[src/rtl/sha1_ctrl_if.sv]
// sha1_ctrl_if: host/datapath handshake bundle for the SHA-1 controller (SHA1_CTRL_PERF_CNT_EN adds perf counters)
interface sha1_ctrl_if;
  logic        process_i;
  logic        init_i;
  logic        digestack_i;
  logic        ready_o;
  logic        init_o;
  logic        load_o;
  logic        round_en_o;
  logic [6:0]  round_o;
  logic [31:0] kconst_o;
  logic [1:0]  func_sel_o;
  logic        w_expand_o;
  logic        update_o;
  logic        digestvalid_o;
  logic        busy_o;
  logic        error_o;
`ifdef SHA1_CTRL_PERF_CNT_EN
  logic [31:0] blocks_o;
  logic [31:0] cycles_o;
`endif
  modport slave (
    input  process_i, init_i, digestack_i,
    output ready_o, init_o, load_o, round_en_o, round_o, kconst_o, func_sel_o,
           w_expand_o, update_o, digestvalid_o, busy_o, error_o
`ifdef SHA1_CTRL_PERF_CNT_EN
    , output blocks_o, cycles_o
`endif
  );
  modport master (
    output process_i, init_i, digestack_i,
    input  ready_o, init_o, load_o, round_en_o, round_o, kconst_o, func_sel_o,
           w_expand_o, update_o, digestvalid_o, busy_o, error_o
`ifdef SHA1_CTRL_PERF_CNT_EN
    , input blocks_o, cycles_o
`endif
  );
endinterface

[src/rtl/sha1_ctrl.sv]
// sha1_ctrl: SHA-1 compression sequencer (LOAD/ROUND/UPDATE/DONE); SHA1_CTRL_PERF_CNT_EN adds block/cycle counters
module sha1_ctrl #(
  parameter int RoundsPerCycle = 1,
  localparam int NumCycles = 80 / RoundsPerCycle
) (
  input logic       clk_i,
  input logic       rst_i,
  sha1_ctrl_if.slave bus
);
  if (!(RoundsPerCycle == 1 || RoundsPerCycle == 2 || RoundsPerCycle == 4)) begin : g_bad_rpc
    $error("sha1_ctrl: RoundsPerCycle must be 1, 2 or 4");
  end
  localparam logic [6:0] Step = 7'(RoundsPerCycle);
  localparam logic [6:0] Last = 7'(RoundsPerCycle * (NumCycles - 1));
  typedef enum logic [2:0] {IDLE, LOAD, ROUND, UPDATE, DONE} state_e;
  state_e     state_q, state_d;
  logic [6:0] round_q, round_d;
  logic       init_q, init_d;
  logic       error_q, error_d;
  logic       busy, accept, last;
  // next state: a start is accepted only when idle or holding a digest
  always_comb begin
    busy = state_q == LOAD || state_q == ROUND || state_q == UPDATE;
    accept = bus.process_i && (state_q == IDLE || state_q == DONE);
    last = round_q == Last;
    state_d = state_q;
    round_d = round_q;
    init_d = accept ? bus.init_i : init_q;
    error_d = bus.process_i && busy;
    case (state_q)
      IDLE:    state_d = accept ? LOAD : IDLE;
      LOAD:    state_d = ROUND;
      ROUND: begin
        state_d = last ? UPDATE : ROUND;
        round_d = last ? 7'd0 : round_q + Step;
      end
      UPDATE:  state_d = DONE;
      DONE:    state_d = accept ? LOAD : bus.digestack_i ? IDLE : DONE;
      default: state_d = IDLE;
    endcase
  end
  // state, round counter, latched init flag and rejected-start pulse
  always_ff @(posedge clk_i or posedge rst_i) begin
    if (rst_i) begin
      state_q <= IDLE;
      round_q <= '0;
      init_q  <= 1'b0;
      error_q <= 1'b0;
    end else begin
      state_q <= state_d;
      round_q <= round_d;
      init_q  <= init_d;
      error_q <= error_d;
    end
  end
  // strobes and round decode; K and function are zero outside ROUND
  always_comb begin
    bus.ready_o       = state_q == IDLE || state_q == DONE;
    bus.init_o        = state_q == LOAD && init_q;
    bus.load_o        = state_q == LOAD;
    bus.round_en_o    = state_q == ROUND;
    bus.round_o       = bus.round_en_o ? round_q : 7'd0;
    bus.kconst_o      = !bus.round_en_o ? 32'h0 :
                        round_q < 7'd20 ? 32'h5A827999 :
                        round_q < 7'd40 ? 32'h6ED9EBA1 :
                        round_q < 7'd60 ? 32'h8F1BBCDC : 32'hCA62C1D6;
    bus.func_sel_o    = !bus.round_en_o ? 2'd0 :
                        round_q < 7'd20 ? 2'd0 :
                        round_q < 7'd40 ? 2'd1 :
                        round_q < 7'd60 ? 2'd2 : 2'd3;
    bus.w_expand_o    = bus.round_en_o && round_q >= 7'd16;
    bus.update_o      = state_q == UPDATE;
    bus.digestvalid_o = state_q == DONE;
    bus.busy_o        = busy;
    bus.error_o       = error_q;
  end
`ifdef SHA1_CTRL_PERF_CNT_EN
  logic [31:0] blocks_q, blocks_d, cycles_q, cycles_d;
  logic        clr;
  // a new message (accepted start with init) restarts both counters
  always_comb begin
    clr = accept && bus.init_i;
    blocks_d = clr ? 32'd0 : blocks_q + {31'd0, state_q == UPDATE};
    cycles_d = clr ? 32'd0 : cycles_q + {31'd0, busy};
  end
  // performance counter registers
  always_ff @(posedge clk_i or posedge rst_i) begin
    if (rst_i) begin
      blocks_q <= '0;
      cycles_q <= '0;
    end else begin
      blocks_q <= blocks_d;
      cycles_q <= cycles_d;
    end
  end
  assign bus.blocks_o = blocks_q;
  assign bus.cycles_o = cycles_q;
`endif
endmodule

[src/flat_wrapper.sv]
// flat-port wrapper written by rule: the top's interface ports become plain ports
module sha1_ctrl_flat 
#(
  parameter int RoundsPerCycle = 1,
  localparam int NumCycles = 80 / RoundsPerCycle
)
  (clk_i, rst_i, bus_process_i, bus_init_i, bus_digestack_i, bus_ready_o, bus_init_o, bus_load_o, bus_round_en_o, bus_round_o, bus_kconst_o, bus_func_sel_o, bus_w_expand_o, bus_update_o, bus_digestvalid_o, bus_busy_o, bus_error_o);
  sha1_ctrl_if bus_i ();
  input logic clk_i;
  input logic rst_i;
  input wire logic [$bits(bus_i.process_i)-1:0] bus_process_i;
  input wire logic [$bits(bus_i.init_i)-1:0] bus_init_i;
  input wire logic [$bits(bus_i.digestack_i)-1:0] bus_digestack_i;
  output wire logic [$bits(bus_i.ready_o)-1:0] bus_ready_o;
  output wire logic [$bits(bus_i.init_o)-1:0] bus_init_o;
  output wire logic [$bits(bus_i.load_o)-1:0] bus_load_o;
  output wire logic [$bits(bus_i.round_en_o)-1:0] bus_round_en_o;
  output wire logic [$bits(bus_i.round_o)-1:0] bus_round_o;
  output wire logic [$bits(bus_i.kconst_o)-1:0] bus_kconst_o;
  output wire logic [$bits(bus_i.func_sel_o)-1:0] bus_func_sel_o;
  output wire logic [$bits(bus_i.w_expand_o)-1:0] bus_w_expand_o;
  output wire logic [$bits(bus_i.update_o)-1:0] bus_update_o;
  output wire logic [$bits(bus_i.digestvalid_o)-1:0] bus_digestvalid_o;
  output wire logic [$bits(bus_i.busy_o)-1:0] bus_busy_o;
  output wire logic [$bits(bus_i.error_o)-1:0] bus_error_o;
  assign bus_i.process_i = bus_process_i;
  assign bus_i.init_i = bus_init_i;
  assign bus_i.digestack_i = bus_digestack_i;
  assign bus_ready_o = bus_i.ready_o;
  assign bus_init_o = bus_i.init_o;
  assign bus_load_o = bus_i.load_o;
  assign bus_round_en_o = bus_i.round_en_o;
  assign bus_round_o = bus_i.round_o;
  assign bus_kconst_o = bus_i.kconst_o;
  assign bus_func_sel_o = bus_i.func_sel_o;
  assign bus_w_expand_o = bus_i.w_expand_o;
  assign bus_update_o = bus_i.update_o;
  assign bus_digestvalid_o = bus_i.digestvalid_o;
  assign bus_busy_o = bus_i.busy_o;
  assign bus_error_o = bus_i.error_o;
  sha1_ctrl #(.RoundsPerCycle(RoundsPerCycle)) u_core (.clk_i(clk_i), .rst_i(rst_i), .bus(bus_i));
endmodule
[config.mk]
export PLATFORM = ihp-sg13g2
export DESIGN_NAME = sha1_ctrl_flat
export DESIGN_NICKNAME = d
export VERILOG_FILES = /design/src/rtl/sha1_ctrl_if.sv /design/src/rtl/sha1_ctrl.sv /design/src/flat_wrapper.sv
export SDC_FILE = /design/constraint.sdc
export NUM_CORES = 1
export LEC_CHECK = 0
export BUFFER_PORTS_ARGS = -buffer_cell sg13g2_buf_2
export CORE_AREA = 24 24 87 90
export DETAILED_ROUTE_END_ITERATION = 8
export DIE_AREA = 0 0 111 114
export HOLD_SLACK_MARGIN = 0.08
export PLACE_DENSITY = 0.83
export SLEW_MARGIN = 20
export SYNTH_ARGS = -nofsm -noshare
export SYNTH_HDL_FRONTEND = slang
export SYNTH_SLANG_ARGS = --single-unit
export TNS_END_PERCENT = 1
[constraint.sdc]
create_clock -name clk_i -period 1.1 [get_ports clk_i]
set_input_delay 0 -clock clk_i [delete_from_list [all_inputs] [get_ports clk_i]]
set_output_delay 0 -clock clk_i [all_outputs]
set_load 0.05 [all_outputs]
[ihp-sg13g2_excerpts/config.mk]
# From ihp-sg13g2/config.mk (excerpt)
# A value set with ?= is a default, which the design's own settings replace.
export DONT_USE_CELLS += \
sg13g2_lgcp_1 \
sg13g2_sighold \
sg13g2_slgcp_1 \
sg13g2_dfrbp_2
export IO_PLACER_V ?= Metal2
export IO_PLACER_H ?= Metal3
export CORE_MARGIN ?= 17.5
export PLACE_DENSITY ?= 0.65
export MIN_ROUTING_LAYER    ?= Metal2
export MAX_ROUTING_LAYER    ?= Metal5
[ihp-sg13g2_excerpts/tech.lef]
# From ihp-sg13g2/lef/sg13g2_tech.lef (excerpt)
LAYER Metal1
  TYPE ROUTING ;
  DIRECTION HORIZONTAL ;
  PITCH 0.42 ;
  WIDTH 0.16 ;
END Metal1
LAYER Metal2
  TYPE ROUTING ;
  DIRECTION VERTICAL ;
  PITCH 0.48 ;
  WIDTH 0.20 ;
END Metal2
LAYER Metal3
  TYPE ROUTING ;
  DIRECTION HORIZONTAL ;
  PITCH 0.42 ;
  WIDTH 0.20 ;
END Metal3
LAYER Metal4
  TYPE ROUTING ;
  DIRECTION VERTICAL ;
  PITCH 0.48 ;
  WIDTH 0.20 ;
END Metal4
LAYER Metal5
  TYPE ROUTING ;
  DIRECTION HORIZONTAL ;
  PITCH 0.42 ;
  WIDTH 0.20 ;
END Metal5
# From ihp-sg13g2/lef/sg13g2_stdcell.lef (excerpt)
SITE CoreSite
  CLASS CORE ;
  SIZE 0.48 BY 3.78 ;
END CoreSite
[ihp-sg13g2_excerpts/setRC.tcl]
# From ihp-sg13g2/setRC.tcl (excerpt)
# kohm/um and pF/um, for estimates until the routed wires are extracted.
set_layer_rc -layer Metal2 -resistance 2.53519E-03 -capacitance 1.69121E-04
set_layer_rc -layer Metal3 -resistance 1.54329E-03 -capacitance 1.82832E-04
set_layer_rc -layer Metal4 -resistance 6.31424E-04 -capacitance 1.66454E-04
set_layer_rc -layer Metal5 -resistance 6.84051E-04 -capacitance 8.57431E-05
set_wire_rc -signal -resistance 2.07259E-03 -capacitance 1.73072E-04
set_wire_rc -clock -resistance 2.48603E-03 -capacitance 1.44812E-04
[ihp-sg13g2_excerpts/cells.lib]
/* Parts of the Liberty data used for synthesis and timing (excerpt, values as in the source).
   Cells: for some kinds of gate, the type with the most total area after synthesis of run 1. Some
   cells of the worst setup path after layout of run 1 are included. Some of that path's arcs have
   their delay table, with only the index points near the path's slews and loads. Other cells,
   attributes and tables are omitted. */
/* ihp-sg13g2/lib/sg13g2_stdcell_typ_1p20V_25C.lib */
library (sg13g2_stdcell_typ_1p20V_25C) {
  delay_model : table_lookup;
  capacitive_load_unit (1,pf);
  leakage_power_unit : "1pW";
  time_unit : "1ns";
  voltage_unit : "1V";
  input_threshold_pct_fall : 50;
  input_threshold_pct_rise : 50;
  nom_temperature : 25;
  nom_voltage : 1.2;
  output_threshold_pct_fall : 50;
  output_threshold_pct_rise : 50;
  slew_lower_threshold_pct_fall : 20;
  slew_lower_threshold_pct_rise : 20;
  slew_upper_threshold_pct_fall : 80;
  slew_upper_threshold_pct_rise : 80;
  operating_conditions (sg13g2_stdcell_typ_1p20V_25C) {
    process : 1;
    temperature : 25;
    voltage : 1.2;
  }
  lu_table_template (TIMING_DELAY_7x7ds1) {
    variable_1 : input_net_transition;
    variable_2 : total_output_net_capacitance;
  }
  cell (sg13g2_a21oi_1) {
    area : 9.072;
    cell_leakage_power : 114.477;
    pin (Y) {
      direction : "output";
      function : "!((A1*A2)+B1)";
    }
    pin (A1) {
      direction : "input";
      capacitance : 0.00301392;
    }
    pin (A2) {
      direction : "input";
      capacitance : 0.00304949;
    }
    pin (B1) {
      direction : "input";
      capacitance : 0.00287829;
    }
  }
  cell (sg13g2_and2_1) {
    area : 9.072;
    cell_leakage_power : 137.61;
    pin (X) {
      direction : "output";
      function : "(A*B)";
    }
    pin (A) {
      direction : "input";
      capacitance : 0.00254256;
    }
    pin (B) {
      direction : "input";
      capacitance : 0.00253612;
    }
  }
  cell (sg13g2_buf_1) {
    area : 7.2576;
    cell_leakage_power : 110.317;
    pin (X) {
      direction : "output";
      function : "A";
    }
    pin (A) {
      direction : "input";
      capacitance : 0.00226339;
    }
  }
  cell (sg13g2_buf_8) {
    area : 23.5872;
    pin (X) {
      direction : "output";
      function : "A";
      timing () {
        related_pin : "A";
        timing_sense : positive_unate;
        timing_type : combinational;
        cell_rise (TIMING_DELAY_7x7ds1) {
          index_1 ("0.0186, 0.0966, 0.174");
          index_2 ("0.001, 0.1872");
          values ( \
            "0.0558704, 0.128711", \
            "0.0936785, 0.167695", \
            "0.118276, 0.194256" \
          );
        }
      }
    }
    pin (A) {
      direction : "input";
      capacitance : 0.00856578;
    }
  }
  cell (sg13g2_dfrbpq_1) {
    area : 48.9888;
    cell_leakage_power : 510.516;
    pin (Q) {
      direction : "output";
      function : "IQ";
    }
    pin (CLK) {
      direction : "input";
      capacitance : 0.00276968;
    }
    pin (D) {
      direction : "input";
      capacitance : 0.00141962;
    }
    pin (RESET_B) {
      direction : "input";
      capacitance : 0.00508666;
    }
    ff (IQ,IQN) {
      clear : "RESET_B'";
      clocked_on : "CLK";
      next_state : "D";
    }
  }
  cell (sg13g2_dfrbpq_2) {
    area : 50.8032;
    pin (Q) {
      direction : "output";
      function : "IQ";
      timing () {
        related_pin : "CLK";
        timing_sense : non_unate;
        timing_type : rising_edge;
        cell_rise (TIMING_DELAY_7x7ds1) {
          index_1 ("0.0186, 0.0966");
          index_2 ("0.001, 0.0468");
          values ( \
            "0.167479, 0.239245", \
            "0.205028, 0.276785" \
          );
        }
      }
    }
    pin (CLK) {
      direction : "input";
      capacitance : 0.00277906;
    }
    pin (D) {
      direction : "input";
      capacitance : 0.00142328;
    }
    pin (RESET_B) {
      direction : "input";
      capacitance : 0.00513072;
    }
    ff (IQ,IQN) {
      clear : "RESET_B'";
      clocked_on : "CLK";
      next_state : "D";
    }
  }
  cell (sg13g2_inv_4) {
    area : 10.8864;
    pin (Y) {
      direction : "output";
      function : "!(A)";
      timing () {
        related_pin : "A";
        timing_sense : negative_unate;
        timing_type : combinational;
        cell_rise (TIMING_DELAY_7x7ds1) {
          index_1 ("0.0966, 0.174");
          index_2 ("0.001, 0.0936");
          values ( \
            "0.031066, 0.126824", \
            "0.0379709, 0.16034" \
          );
        }
      }
    }
    pin (A) {
      direction : "input";
      capacitance : 0.0112211;
    }
  }
  cell (sg13g2_nand2_1) {
    area : 7.2576;
    pin (Y) {
      direction : "output";
      function : "!(A*B)";
      timing () {
        related_pin : "B";
        timing_sense : negative_unate;
        timing_type : combinational;
        cell_fall (TIMING_DELAY_7x7ds1) {
          index_1 ("0.0186, 0.0966");
          index_2 ("0.001, 0.0234");
          values ( \
            "0.0350609, 0.128175", \
            "0.0596944, 0.16506" \
          );
        }
      }
    }
    pin (A) {
      direction : "input";
      capacitance : 0.00288593;
    }
    pin (B) {
      direction : "input";
      capacitance : 0.00297812;
    }
  }
  cell (sg13g2_nand2_2) {
    area : 10.8864;
    pin (Y) {
      direction : "output";
      function : "!(A*B)";
      timing () {
        related_pin : "B";
        timing_sense : negative_unate;
        timing_type : combinational;
        cell_fall (TIMING_DELAY_7x7ds1) {
          index_1 ("0.0186, 0.0966, 0.174");
          index_2 ("0.001, 0.0468");
          values ( \
            "0.0335398, 0.133185", \
            "0.0573555, 0.170153", \
            "0.0707263, 0.201703" \
          );
        }
      }
    }
    pin (A) {
      direction : "input";
      capacitance : 0.00559162;
    }
    pin (B) {
      direction : "input";
      capacitance : 0.00571313;
    }
  }
  cell (sg13g2_nor2_1) {
    area : 7.2576;
    cell_leakage_power : 82.9235;
    pin (Y) {
      direction : "output";
      function : "!(A+B)";
    }
    pin (A) {
      direction : "input";
      capacitance : 0.00304068;
    }
    pin (B) {
      direction : "input";
      capacitance : 0.00291906;
    }
  }
  cell (sg13g2_nor2_2) {
    area : 10.8864;
    pin (Y) {
      direction : "output";
      function : "!(A+B)";
      timing () {
        related_pin : "B";
        timing_sense : negative_unate;
        timing_type : combinational;
        cell_rise (TIMING_DELAY_7x7ds1) {
          index_1 ("0.0186, 0.0966, 0.174");
          index_2 ("0.001, 0.0234, 0.039");
          values ( \
            "0.0310609, 0.0993172, 0.144975", \
            "0.0515849, 0.133242, 0.179925", \
            "0.062146, 0.161613, 0.212425" \
          );
        }
      }
    }
    pin (A) {
      direction : "input";
      capacitance : 0.00580332;
    }
    pin (B) {
      direction : "input";
      capacitance : 0.00560432;
    }
  }
  cell (sg13g2_nor2b_2) {
    area : 12.7008;
    pin (Y) {
      direction : "output";
      function : "!(A+!B_N)";
      timing () {
        related_pin : "B_N";
        timing_sense : positive_unate;
        timing_type : combinational;
        cell_rise (TIMING_DELAY_7x7ds1) {
          index_1 ("0.0186, 0.0966");
          index_2 ("0.001, 0.0468, 0.078");
          values ( \
            "0.0785573, 0.213982, 0.30378", \
            "0.116584, 0.252127, 0.34221" \
          );
        }
      }
    }
    pin (A) {
      direction : "input";
      capacitance : 0.00567165;
    }
    pin (B_N) {
      direction : "input";
      capacitance : 0.00268047;
    }
  }
}
Yosys cells after proc, flatten, opt, wreduce, memory -nomap -nowiden

Cells that the tools add are included.

$add $sub $neg: 1
Multiply operators: 0
Div/mod/pow operators: 0
$lt $le $gt $ge: 4
Eq/ne operators: 5
Shifts and indexed selects: 0
Muxes and demuxes: 15
Bitwise logic cells: 0
Reductions and logical operators: 8

Operator list:

| kind                  | count |
|---|---|
| $mux W32              | 3 |
| $mux W31              | 1 |
| $pmux W3 S5           | 1 |
| $lt A7 B6 Y1 const B  | 2 |
| $mux W7               | 2 |
| $add A7 B1 Y7 const B | 1 |
| $eq A7 B7 Y1 const B  | 1 |
| $ge A7 B5 Y1 const B  | 1 |
| $lt A7 B5 Y1 const B  | 1 |
| $eq A3 B2 Y1 const B  | 2 |
| $mux W2               | 3 |
| $mux W3               | 2 |
| $logic_and A1 B1 Y1   | 4 |
| $eq A3 B1 Y1 const B  | 1 |
| $eq A3 B3 Y1 const B  | 1 |
| $logic_not A3 Y1      | 1 |
| $logic_or A1 B1 Y1    | 3 |
| $mux W1               | 3 |

Register bits: 12
Latch bits: 0
RAM bits: 0
Bits in read-only memories: 0
Input bits: 5
Output and inout bits: 50
Logic and storage cells: 37
Memories: 0

Logic depth before layout (Yosys ltp)

Gate-level depths: netlist of run 1.

Depth after elaboration: 5
Gate-level depth with buffers: 7
Gate-level depth less buffers: 5

Least setup slack after synthesis of run 1

OpenSTA, ideal clock, no wires.

Path kind: flip-flop to output port
From: register u_core.state_q[1]
To: output bus_kconst_o[19]
Arrival: 1282 ps
Data required time: 1100 ps
Setup slack: -182 ps
Cell stages (with the launch flop): 8
Path buffers: 2
Path through: dfrbpq_1 > nor2b_2 > nand2_2 > inv_2 > buf_8 > nand2_1 > nor2_1 > buf_1

Longest elaborated chain between the ends: 2

RTL lines:

| what                     | line               | source |
|---|---|---|
| start, declared          | sha1_ctrl.sv:16    | `state_e state_q, state_d;` |
| start signal, assigned   | sha1_ctrl.sv:50    | `state_q <= state_d;` |
| $eq A3 B2 Y1             | sha1_ctrl.sv:61    | `bus.round_en_o = state_q == ROUND;` |
| named net bus_round_en_o | flat_wrapper.sv:17 | `output wire logic [$bits(bus_i.round_en_o)-1:0] bus_round_en_o;` |
| $mux W32                 | sha1_ctrl.sv:63    | `bus.kconst_o = !bus.round_en_o ? 32'h0 :` |
| end, declared            | flat_wrapper.sv:19 | `output wire logic [$bits(bus_i.kconst_o)-1:0] bus_kconst_o;` |

The timed path passes the listed nets, and every way through them passes these cells.

Final worst setup path of run 1

From: register u_core.state_q[1]
To: output bus_kconst_o[20]

Longest elaborated chain between the ends: 2

RTL lines:

| what         | line |
|---|---|
| $eq A3 B2 Y1 | sha1_ctrl.sv:61 |
| $mux W32     | sha1_ctrl.sv:63 |

Every way passes these cells.

The excerpt's cells in the synthesized netlist of run 1

Instances and area:

| cell type        | count | area (µm²) |
|---|---|---|
| dfrbpq_1         | 12    | 587.9 |
| buf_1            | 22    | 159.7 |
| and2_1           | 12    | 108.9 |
| nor2_1           | 15    | 108.9 |
| a21oi_1          | 9     | 81.6 |
| buf_8            | 2     | 47.2 |
| nand2_1          | 5     | 36.3 |
| nor2b_2          | 1     | 12.7 |
| nand2_2          | 1     | 10.9 |
| other types (20) | 37    | 400.9 |
| total            | 116   | 1554.9 |

Worst setup path after layout of run 1, arc by arc

With extracted wires. A load is pins plus wire; the timer also models wire resistance, so a delay can differ from the table's value at that load.

Path kind: flip-flop to output port
Launch clock arrival: 0.1766 ns

Arcs:

| cell type | pins   | transitions | input wire delay (ns) | input slew (ns) | fanout | output load (pF) | arc delay (ns) |
|---|---|---|---|---|---|---|---|
| dfrbpq_2  | CLK->Q | rise->rise  | 0.0000                | 0.0764          | 3      | 0.0126           | 0.2134 |
| nor2b_2   | B_N->Y | rise->rise  | 0.0001                | 0.0392          | 2      | 0.0151           | 0.1303 |
| nand2_2   | B->Y   | rise->fall  | 0.0003                | 0.0857          | 4      | 0.0323           | 0.1294 |
| inv_4     | A->Y   | fall->rise  | 0.0007                | 0.1158          | 7      | 0.0356           | 0.0706 |
| nand2_1   | B->Y   | rise->fall  | 0.0007                | 0.0585          | 2      | 0.0141           | 0.1058 |
| nor2_2    | B->Y   | fall->rise  | 0.0001                | 0.1206          | 1      | 0.0152           | 0.1101 |
| buf_8     | A->X   | rise->rise  | 0.0002                | 0.0928          | 4      | 0.0461           | 0.1094 |
| buf_8     | A->X   | rise->rise  | 0.0005                | 0.0377          | 1      | 0.0597           | 0.0874 |

Arrival: 1.1372 ns
Data required time: 1.1000 ns
Setup slack: -0.0372 ns

==> flow_metrics.env, run 1 <==
export IMPL_place_congestion=0.544
export IMPL_place_area_um2=1870
export IMPL_cts_clk_slew_worst_paths_ns=0.08
export IMPL_rrSetupSlack_ns=0.11
export IMPL_synthTopCellsByArea="dfrbpq_1 (38%), buf_1 (10%), nor2_1 (7.0%)"
export IMPL_syn_inst=116
export IMPL_n_antenna_cell=0
export IMPL_r2r_cells=4
export IMPL_fin_nets=180
export IMPL_cts_sink_count=12
export IMPL_max_cap_violations=0
export IMPL_drv_fanout=0
export IMPL_rows=16
export IMPL_cp_required_ns=1.10
export IMPL_vias=1013
export IMPL_postLayoutCoreUtil_pct=65.0
export IMPL_synth_simple_area_share_pct=27.5
export IMPL_wl_metal4_um=353
export IMPL_synth_cell_area_um2=1550
export IMPL_synth_top_area_share_pct=37.8
export IMPL_drtIter0Drc=96
export IMPL_start_util_pct=40.9
export IMPL_muxShareOfSynthArea_pct=2.33
export IMPL_r2r_start="u_core.round_q[6]"
export IMPL_outcome="finished, violations left"
export IMPL_synth_comb_area_leader="simple AND/OR/NAND/NOR gates"
export IMPL_wl_per_cell_um=29.4
export IMPL_leakagePower_nw=111
export IMPL_area_growth_pct=59.0
export IMPL_grt_antenna_before_repair=0
export IMPL_wl_metal2_um=2980
export IMPL_dr_pass1_iters=5
export IMPL_crit_path_max_fanout=7
export IMPL_finalInstanceArea_um2=2470
export IMPL_ant_nets=0
export IMPL_grt_pass1_wl_um=6160
export IMPL_synth_seq_area_share_pct=37.8
export IMPL_hp_class="input port to async pin"
export IMPL_hpwlAfterDp_um=3560
export IMPL_drc=0
export IMPL_cts_tree="built"
export IMPL_fp_coreArea_um2=3800
export IMPL_drv_slew=0
export IMPL_viasPerCell=5.86
export IMPL_cts_buffer_depth=2
export IMPL_root_buffer="buf_2"
export IMPL_hold_violations=0
export IMPL_yosys_warnings=1
export IMPL_drive_above_1_share_pct=49.7
export IMPL_grt_overflow=0
export IMPL_cts_htree_levels=1
export IMPL_worst_pin_slew_ns=0.212
export IMPL_synth_compound_area_share_pct=10.5
export IMPL_synth_xor_area_share_pct=4.67
export IMPL_maxSlewHeadroom_pct=91.6
export IMPL_timing_fmax_mhz=879
export IMPL_wl_um=5090
export IMPL_ys_ff_latch=12
export IMPL_start_kind="flip-flop"
export IMPL_tap_cells=0
export IMPL_worst_slack_ns=-0.0372
export IMPL_end_kind="primary output"
export IMPL_yosys_area_top_type="dfrbpq_1"
export IMPL_synth_net_count=121
export IMPL_rsz0062_at_grt="true"
export IMPL_numCtsBuffers=3
export IMPL_track_usage_pct=4.55
export IMPL_fp_dieH_um=114
export IMPL_clk_insertion_delay_late_ns=0.18
export IMPL_p_per_area_nw_per_um2=302
export IMPL_finalCriticalPeriod_ns=1.14
export IMPL_grt_max_degree=9
export IMPL_portBuffers=53
export IMPL_fin_crit_sh_pct=103
export IMPL_skew_ns=0.00846
export IMPL_dr_wl_metal3_um=1740
export IMPL_synth_cell_types=29
export IMPL_fill_cells=179
export IMPL_die_w_um=111
export IMPL_io_pins=55
export IMPL_r2r_end="u_core.round_q[4]"
export IMPL_grt_pass1_vias=842
export IMPL_peakVddDrop_mv=2.03
export IMPL_path_class="flip-flop to primary output"
export IMPL_critical_path_arrival_ns=1.14
export IMPL_die_area_um2=12700
export IMPL_syn_avg_cell_area_um2=13.4
export IMPL_violations="negative setup slack"
export IMPL_setup_violations_final=9
==> metrics by stage <==
step / hold WS [ns] / setup slack (ns) / total power, mW / cells / TNS, ns
2_1_floorplan: 0.0865 / -0.179 / 0.593 / 116 / -1.11
3_3_place_gp: 0.165 / 0.158 / 0.601 / 151 / 0
3_5_place_dp: 0.168 / 0.110 / 0.601 / 151 / 0
4_1_cts: 0.173 / 0.00584 / 0.742 / 160 / 0
5_1_grt: 0.169 / -0.107 / 0.764 / 173 / -1.89
6_report: 0.165 / -0.0372 / 0.747 / 173 / -0.201
==> layout make-up <==
cell class	count	area, µm²	share of cell area, %
Sequential cell	12	595	24.1
Tie cell	1	7.26	0.293
Clock buffer	3	27.2	1.10
Multi-Input combinational cell	72	764	30.9
Timing Repair Buffer	80	1050	42.3
Inverter	5	32.7	1.32
==> layer usage <==
metal	GRT usage [%]	part of all wire, %
Metal3	5.94	34
Metal5	0	0.16
Metal2	13.3	59
Metal4	0	6.9
==> power breakdown <==
| part | total, mW | internal (mW) | switching, mW |
|---|---|---|---|
| clock | 0.150 | 0.0549 | 0.0947 |
| sequential | 0.570 | 0.570 | 0.000208 |
| combinational | 0.0271 | 0.0117 | 0.0154 |
==> worst max path at each step <==
stage / startpoint / endpoint / slack [ns] / depth (start not counted)
3_5_place_dp: u_core.state_q[1] / u_core.round_q[6] / 0.11 / 5
3_3_place_gp: u_core.state_q[1] / bus_kconst_o[0] / 0.16 / 6
6_report: u_core.state_q[1] / bus_kconst_o[20] / -0.04 / 7
5_1_grt: u_core.state_q[1] / bus_kconst_o[20] / -0.11 / 7
2_1_floorplan: u_core.state_q[1] / bus_kconst_o[13] / -0.18 / 7
4_1_cts: u_core.round_q[5] / bus_kconst_o[17] / 0.006 / 5
==> registers in the layout, indices dropped and copies added (netlist names) <==
name / flops
u_core.bus.error_o: 1
u_core.init_q: 1
u_core.state_q: 3
u_core.round_q: 7
==> cell families after synthesis <==
logic type,count (synthesis)
muxes,2
and+or+nand+nor,48
other,1
DFF,12
buffers and inverters,31
AOI/OAI and AO/OA,17
xor gates and xnor gates,5
==> timing repair <==
| item | CTS | global route |
|---|---|---|
| setup endpoints to repair | 28 | 32 |
| hold buffers | 3 | 0 |
| setup buffers | 3 | 13 |
| endpoints found under the hold margin | 4 | 0 |
| resized for setup | 11 | 62 |
| pin swaps | 1 | 6 |
==> critical path, stage by stage, from the launching register on <==
cell and delay [ns]:
dfrbpq_2 0.21, nor2b_2 0.13, nand2_2 0.13, inv_4 0.07, nand2_1 0.11, nor2_2 0.11, buf_8 0.11, buf_8 0.09
==> cells in the final DEF, fill, tap and decap left out, types with 3 or more instances in the layout <==
cell	n
o21ai_1	5
buf_4	18
dlygate4sd3_1	3
xor2_1	3
a21oi_1	3
nor2_1	9
buf_1	17
a21oi_2	6
buf_2	29
dfrbpq_1	8
and2_1	11
buf_8	16
nor2_2	6
inv_1	4
dfrbpq_2	4
nand2_1	5
==> synthesized netlist by cell type <==
cell type,instances
nor3_1,2
nand3_1,2
or2_1,2
inv_1,4
nand2_2,1
mux2_1,2
or4_1,1
buf_4,1
dfrbpq_1,12
a21oi_1,9
xor2_1,3
and4_1,1
buf_2,1
inv_2,1
nand4_1,1
and3_1,3
o21ai_1,5
buf_1,22
and2_1,12
tielo,1
a21o_1,2
a22oi_1,1
nand2b_1,1
buf_8,2
nor2_1,15
xnor2_1,2
nor2b_2,1
nand2_1,5
nor2b_1,1
Note: power is estimated with default switching activity, not from simulation.
==> run 2: changes to the inputs <==
CELL_PAD_IN_SITES_DETAIL_PLACEMENT = 0   (was default)
CELL_PAD_IN_SITES_GLOBAL_PLACEMENT = 1   (was default)
CORE_AREA = default   (was 24 24 87 90)
CORE_MARGIN = 24   (was default)
CORE_UTILIZATION = 33   (was default)
DIE_AREA = default   (was 0 0 111 114)
PLACE_DENSITY = 0.92   (was 0.83)
SLEW_MARGIN = 10   (was 20)
==> run 2 against run 1 <==
Net effect:
- the flow now finishes without violations
- sequential power barely moved
- sequential share of layout area rose by 2.5 points
- cell count fell by 6.4%
- clock power decreased by 14%
- first-iteration DRC count fell by 65%
- fmax up 7.4%
- combinational power shrank 2%
- critical endpoint is now bus_kconst_o[22]
- highest routed layer is now Metal4
==> flow_metrics.env, run 2 (synthesis results as in run 1) <==
export IMPL_place_inst=151
export IMPL_drtIter0Drc=34
export IMPL_area_growth_pct=43.9
export IMPL_skew_ns=0.00373
export IMPL_seqPwrFrac_pct=78.6
export IMPL_leakagePower_nw=152
export IMPL_cpPeakStageDelay_ns=0.21
export IMPL_crit_path_max_fanout=6
export IMPL_maxSlewHeadroom_pct=91.8
export IMPL_numCtsBuffers=3
export IMPL_fp_dieH_um=117
export IMPL_path_class="flip-flop to primary output"
export IMPL_hold_violations=0
export IMPL_ant_nets=0
export IMPL_peakVddDrop_mv=1.61
export IMPL_drv_fanout=0
export IMPL_cts_clk_slew_worst_paths_ns=0.06
export IMPL_wl_um=4380
export IMPL_crit_path_cell_trace="nor2b_2, nand2_2, buf_2, buf_2, a21oi_2, buf_8"
export IMPL_hp_class="input port to async pin"
export IMPL_largest_reg_flops=7
export IMPL_cts_buffer_depth=2
export IMPL_place_congestion=0.594
export IMPL_die_w_um=117
export IMPL_wl_metal2_um=2540
export IMPL_swShare_pct=12.4
export IMPL_cts_htree_levels=1
export IMPL_mostFrequentLayoutCells="buf_2 (37), nor2_1 (13), buf_4 (13)"
export IMPL_viasPerCell=5.27
export IMPL_critPathMostFrequentCell="buf_2"
export IMPL_finalInstanceArea_um2=2240
export IMPL_root_buffer="buf_2"
export IMPL_n_antenna_cell=0
export IMPL_vias=853
export IMPL_grt_antenna_before_repair=0
export IMPL_wl_per_cell_um=27.1
export IMPL_fp_coreArea_um2=4410
export IMPL_end_kind="primary output"
export IMPL_start_kind="flip-flop"
export IMPL_io_pins=55
export IMPL_worst_pin_slew_ns=0.206
export IMPL_die_area_um2=13600
export IMPL_cp_required_ns=1.10
export IMPL_grt_pass1_vias=868
export IMPL_drv_slew=0
export IMPL_grt_pass1_wl_um=6420
export IMPL_fin_crit_sh_pct=96.3
export IMPL_top_regs="u_core.round_q (7), u_core.state_q (3)"
export IMPL_tap_cells=0
export IMPL_final_common_cell="buf_2"
export IMPL_p_per_area_nw_per_um2=325
export IMPL_track_usage_pct=4.27
export IMPL_outcome="finished clean"
export IMPL_grt_max_degree=9
export IMPL_dr_wl_metal3_um=1820
export IMPL_postLayoutCoreUtil_pct=50.7
export IMPL_clk_insertion_delay_late_ns=0.16
export IMPL_clockPowerShare_pct=17.8
export IMPL_place_area_um2=1870
export IMPL_timing_hold_ws_ns=0.140
export IMPL_fin_nets=169
export IMPL_drc=0
export IMPL_cts_tree="built"
export IMPL_portBuffers=53
export IMPL_dpl_worst_slack_ns=0.113
export IMPL_top_register="u_core.round_q"
export IMPL_slowest_stage="dfrbpq_2"
export IMPL_p_int_uw=638
export IMPL_hpwlAfterDp_um=3600
export IMPL_dr_pass1_iters=4
export IMPL_r2r_cells=5
export IMPL_drive_above_1_share_pct=47.5
export IMPL_critical_path_arrival_ns=1.06
export IMPL_rsz0062_at_grt="true"
export IMPL_max_cap_violations=0
export IMPL_worst_slack_ns=0.0408
export IMPL_combPwrFrac_pct=3.7
export IMPL_p_sw_uw=90.0
export IMPL_wl_metal4_um=23
export IMPL_start_util_pct=35.3
export IMPL_grt_overflow=0
export IMPL_setup_violations_final=0
export IMPL_fin_cells=162
export IMPL_finalCriticalPeriod_ns=1.06
export IMPL_cts_sink_count=12
export IMPL_timing_fmax_mhz=944
export IMPL_rows=17
run 2: metrics by stage:
stage / total power [mW] / TNS [ns]
final: 0.728 / 0
after global routing: 0.744 / -0.169
after CTS: 0.731 / -0.0197
after detailed placement: 0.601 / 0
after global placement: 0.601 / 0
after floorplan: 0.593 / -1.11
run 2: per-layer routing:
layer | track usage [%] | share of wire [%]
Metal3 | 6.35 | 42
Metal5 | 0 | 0
Metal4 | 0 | 0.52
Metal2 | 11.3 | 58
run 2: power by group through the flow:
stage / Sequential, mW / Clock (mW) / Combinational, mW
2_1_floorplan: 0.584 / 0 / 0.00926
3_3_place_gp: 0.581 / 0 / 0.0199
3_5_place_dp: 0.581 / 0 / 0.0201
4_1_cts: 0.571 / 0.134 / 0.0266
5_1_grt: 0.571 / 0.145 / 0.0280
6_report: 0.572 / 0.129 / 0.0266
run 2: repair_timing:
item / in CTS / in global routing
resized for setup: 16 / 33
setup buffers: 3 / 2
pin swaps: 1 / 2
endpoints found under the hold margin: 4 / 0
hold buffers: 3 / 0
setup endpoints to repair: 24 / 33
run 2: final timing paths:
path	startpoint	slack (ns)	to
setup / recovery	u_core.state_q[1]	0.04	bus_kconst_o[22]
hold / removal	rst_i	0.14	u_core.state_q[2]
setup reg to reg	u_core.state_q[1]	0.15	u_core.round_q[5]
hold reg to reg	u_core.round_q[3]	0.33	u_core.round_q[3]
max in group asynchronous	rst_i	0.68	u_core.state_q[0]
min in group clk_i	u_core.round_q[3]	0.33	u_core.round_q[3]
run 2: area by class of cell:
type                    count  area (µm²)
clock buffers               3        27.2
fillers                   267        2170
inverters                   5        34.5
multi-input cells          72         742
flip-flops and latches     12         595
tie cells                   1        7.26
repair buffers             69         831
run 2: worst max-delay path, delay by kind of cell, from the launching register on:
family / cells / cell delay [ns]
buffers and inverters: 3 / 0.35
AND/OR/NAND/NOR: 2 / 0.22
flip-flops: 1 / 0.21
AO/OA/AOI/OAI: 1 / 0.12
==> run 3: changes to the inputs <==
REMOVE_ABC_BUFFERS = 1   (was default)
==> run 3 against run 2 <==
Net effect:
- worst setup slack lost 0.0095 ns
- combinational power up 3%
- first-iteration DRC count is 32% higher
- core utilization fell by 0.082 points
- flip-flop and latch count unchanged
- sequential power is essentially flat
- cell count is 0.62% lower
- clock skew up 0.0014 ns
- fmax decreased by 0.88%
- design area shrank 0.16%
- die area stayed put
- register-to-register slack gained 0.04 ns
- largest cell class unchanged
==> flow_metrics.env, run 3 (synthesis results as in run 1) <==
export IMPL_leakagePower_nw=157
export IMPL_vias=899
export IMPL_top_regs="u_core.round_q (7), u_core.state_q (3)"
export IMPL_die_w_um=117
export IMPL_slowest_stage="dfrbpq_2"
export IMPL_top_register="u_core.round_q"
export IMPL_wl_metal2_um=2430
export IMPL_combPwrFrac_pct=3.7
export IMPL_hold_violations=0
export IMPL_grt_overflow=0
export IMPL_hpwlAfterDp_um=3580
export IMPL_skew_ns=0.00517
export IMPL_grt_antenna_before_repair=0
export IMPL_rows=17
export IMPL_crit_path_cell_trace="nor2b_2, nand2_2, inv_2, buf_2, and3_2, buf_8"
export IMPL_setup_violations_final=0
export IMPL_max_cap_violations=0
export IMPL_fp_dieH_um=117
export IMPL_maxSlewHeadroom_pct=92.7
export IMPL_ant_nets=0
export IMPL_fp_coreArea_um2=4410
export IMPL_rsz0062_at_grt="true"
export IMPL_cts_buffer_depth=2
export IMPL_mostFrequentLayoutCells="buf_2 (38), nor2_1 (14), buf_4 (12)"
export IMPL_grt_max_degree=9
export IMPL_crit_cells=6
export IMPL_cts_clk_slew_worst_paths_ns=0.07
export IMPL_hp_class="input port to async pin"
export IMPL_r2r_start="u_core.round_q[6]"
export IMPL_wl_metal4_um=56
export IMPL_finalCriticalPeriod_ns=1.07
export IMPL_tap_cells=0
export IMPL_dr_pass1_iters=4
export IMPL_cp_required_ns=1.10
export IMPL_fin_crit_sh_pct=97.1
export IMPL_wl_um=4470
export IMPL_outcome="finished clean"
export IMPL_root_buffer="buf_2"
export IMPL_path_buf_inv=3
export IMPL_clockPowerShare_pct=18.8
export IMPL_area_growth_pct=43.6
export IMPL_p_int_uw=637
export IMPL_io_pins=55
export IMPL_p_per_area_nw_per_um2=330
export IMPL_start_util_pct=35.3
export IMPL_cts_tree="built"
export IMPL_place_congestion=0.608
export IMPL_rrSetupSlack_ns=0.19
export IMPL_track_usage_pct=4.39
export IMPL_die_area_um2=13600
export IMPL_start_kind="flip-flop"
export IMPL_cts_sink_count=12
export IMPL_peakVddDrop_mv=1.19
export IMPL_fill_cells=254
export IMPL_largest_reg_flops=7
export IMPL_crit_path_max_fanout=7
export IMPL_grt_pass1_vias=879
export IMPL_total_power_uw=737
export IMPL_cts_htree_levels=1
export IMPL_cpPeakStageDelay_ns=0.21
export IMPL_clk_insertion_delay_late_ns=0.17
export IMPL_fin_cells=161
export IMPL_wl_per_cell_um=27.8
export IMPL_path_class="flip-flop to primary output"
export IMPL_drv_slew=0
export IMPL_timing_fmax_mhz=936
export IMPL_numCtsBuffers=3
export IMPL_drtIter0Drc=45
export IMPL_worstSetupStartpoint="u_core.state_q[1]"
export IMPL_drive_above_1_share_pct=46.0
export IMPL_viasPerCell=5.58
export IMPL_fin_nets=168
export IMPL_n_antenna_cell=0
export IMPL_final_common_cell="buf_2"
export IMPL_seqPwrFrac_pct=77.5
export IMPL_swShare_pct=13.5
export IMPL_critical_path_arrival_ns=1.07
export IMPL_drv_fanout=0
export IMPL_place_area_um2=1860
export IMPL_place_inst=151
export IMPL_portBuffers=53
export IMPL_finalInstanceArea_um2=2230
export IMPL_r2r_end="u_core.state_q[0]"
export IMPL_worst_pin_slew_ns=0.184
export IMPL_p_sw_uw=99.4
export IMPL_critical_path_top_delay_family="simple AND/OR/NAND/NOR gates"
export IMPL_dr_wl_metal3_um=1980
export IMPL_grt_pass1_wl_um=6460
export IMPL_end_kind="primary output"
export IMPL_r2r_cells=4
export IMPL_drc=0
export IMPL_postLayoutCoreUtil_pct=50.6
export IMPL_endpoint="bus_kconst_o[23]"
## run 3: how the worst min path moves through the flow
stage | slack, ns | to | startpoint | cells past startpoint
final | 0.17 | u_core.round_q[3] | rst_i | 2
after detailed placement | 0.17 | u_core.bus.error_o | bus_process_i | 2
after CTS | 0.17 | u_core.round_q[3] | rst_i | 2
after floorplan | 0.09 | u_core.bus.error_o | bus_process_i | 1
after global placement | 0.17 | u_core.bus.error_o | bus_process_i | 2
after global routing | 0.18 | u_core.round_q[3] | rst_i | 2
## run 3: metrics by stage
stage | setup WS (ns) | setup TNS [ns] | hold slack, ns
3_5_place_dp | 0.126 | 0 | 0.167
5_1_grt | -0.0563 | -0.740 | 0.183
4_1_cts | 0.00223 | 0 | 0.174
3_3_place_gp | 0.170 | 0 | 0.165
2_1_floorplan | -1.12 | -11.46 | 0.0865
6_report | 0.0314 | 0 | 0.170
## run 3: cell type report
type / count / area [µm²] / share of cell area (%)
Inverter: 5 / 29.0 / 1.30
Multi-Input combinational cell: 72 / 726 / 32.5
Tie cell: 1 / 7.26 / 0.325
Timing Repair Buffer: 68 / 851 / 38.1
Clock buffer: 3 / 27.2 / 1.22
Sequential cell: 12 / 593 / 26.6
## run 3: metal layers
metal   vias up  share of wire [%]  track usage (%)
Metal5        -                  0                0
Metal3       18                 44             6.73
Metal2      427                 54             11.4
Metal1      454                  -                -
Metal4        0                1.3                0
## run 3: timing repair
action                                 in CTS  in global routing
endpoints found under the hold margin       4                  0
setup buffers                               3                  1
hold buffers                                3                  0
resized for setup                          21                 25
pin swaps                                   1                  2
setup endpoints to repair                  21                 36
## run 3: worst reg2reg max path, delay by kind of cell, from the launching register on
family                 cells  stage delay, ns
buffers and inverters      1            0.19
AND/OR/NAND/NOR            2            0.23
flip-flops                 1            0.27
AO/OA/AOI/OAI              1            0.09
## run 3: power by group through the flow
stage	logic (mW)	clock network, mW	registers (mW)
6_report	0.0274	0.138	0.571
5_1_grt	0.0290	0.159	0.569
4_1_cts	0.0269	0.142	0.570
3_5_place_dp	0.0206	0	0.581
3_3_place_gp	0.0197	0	0.581
2_1_floorplan	0.00854	0	0.584
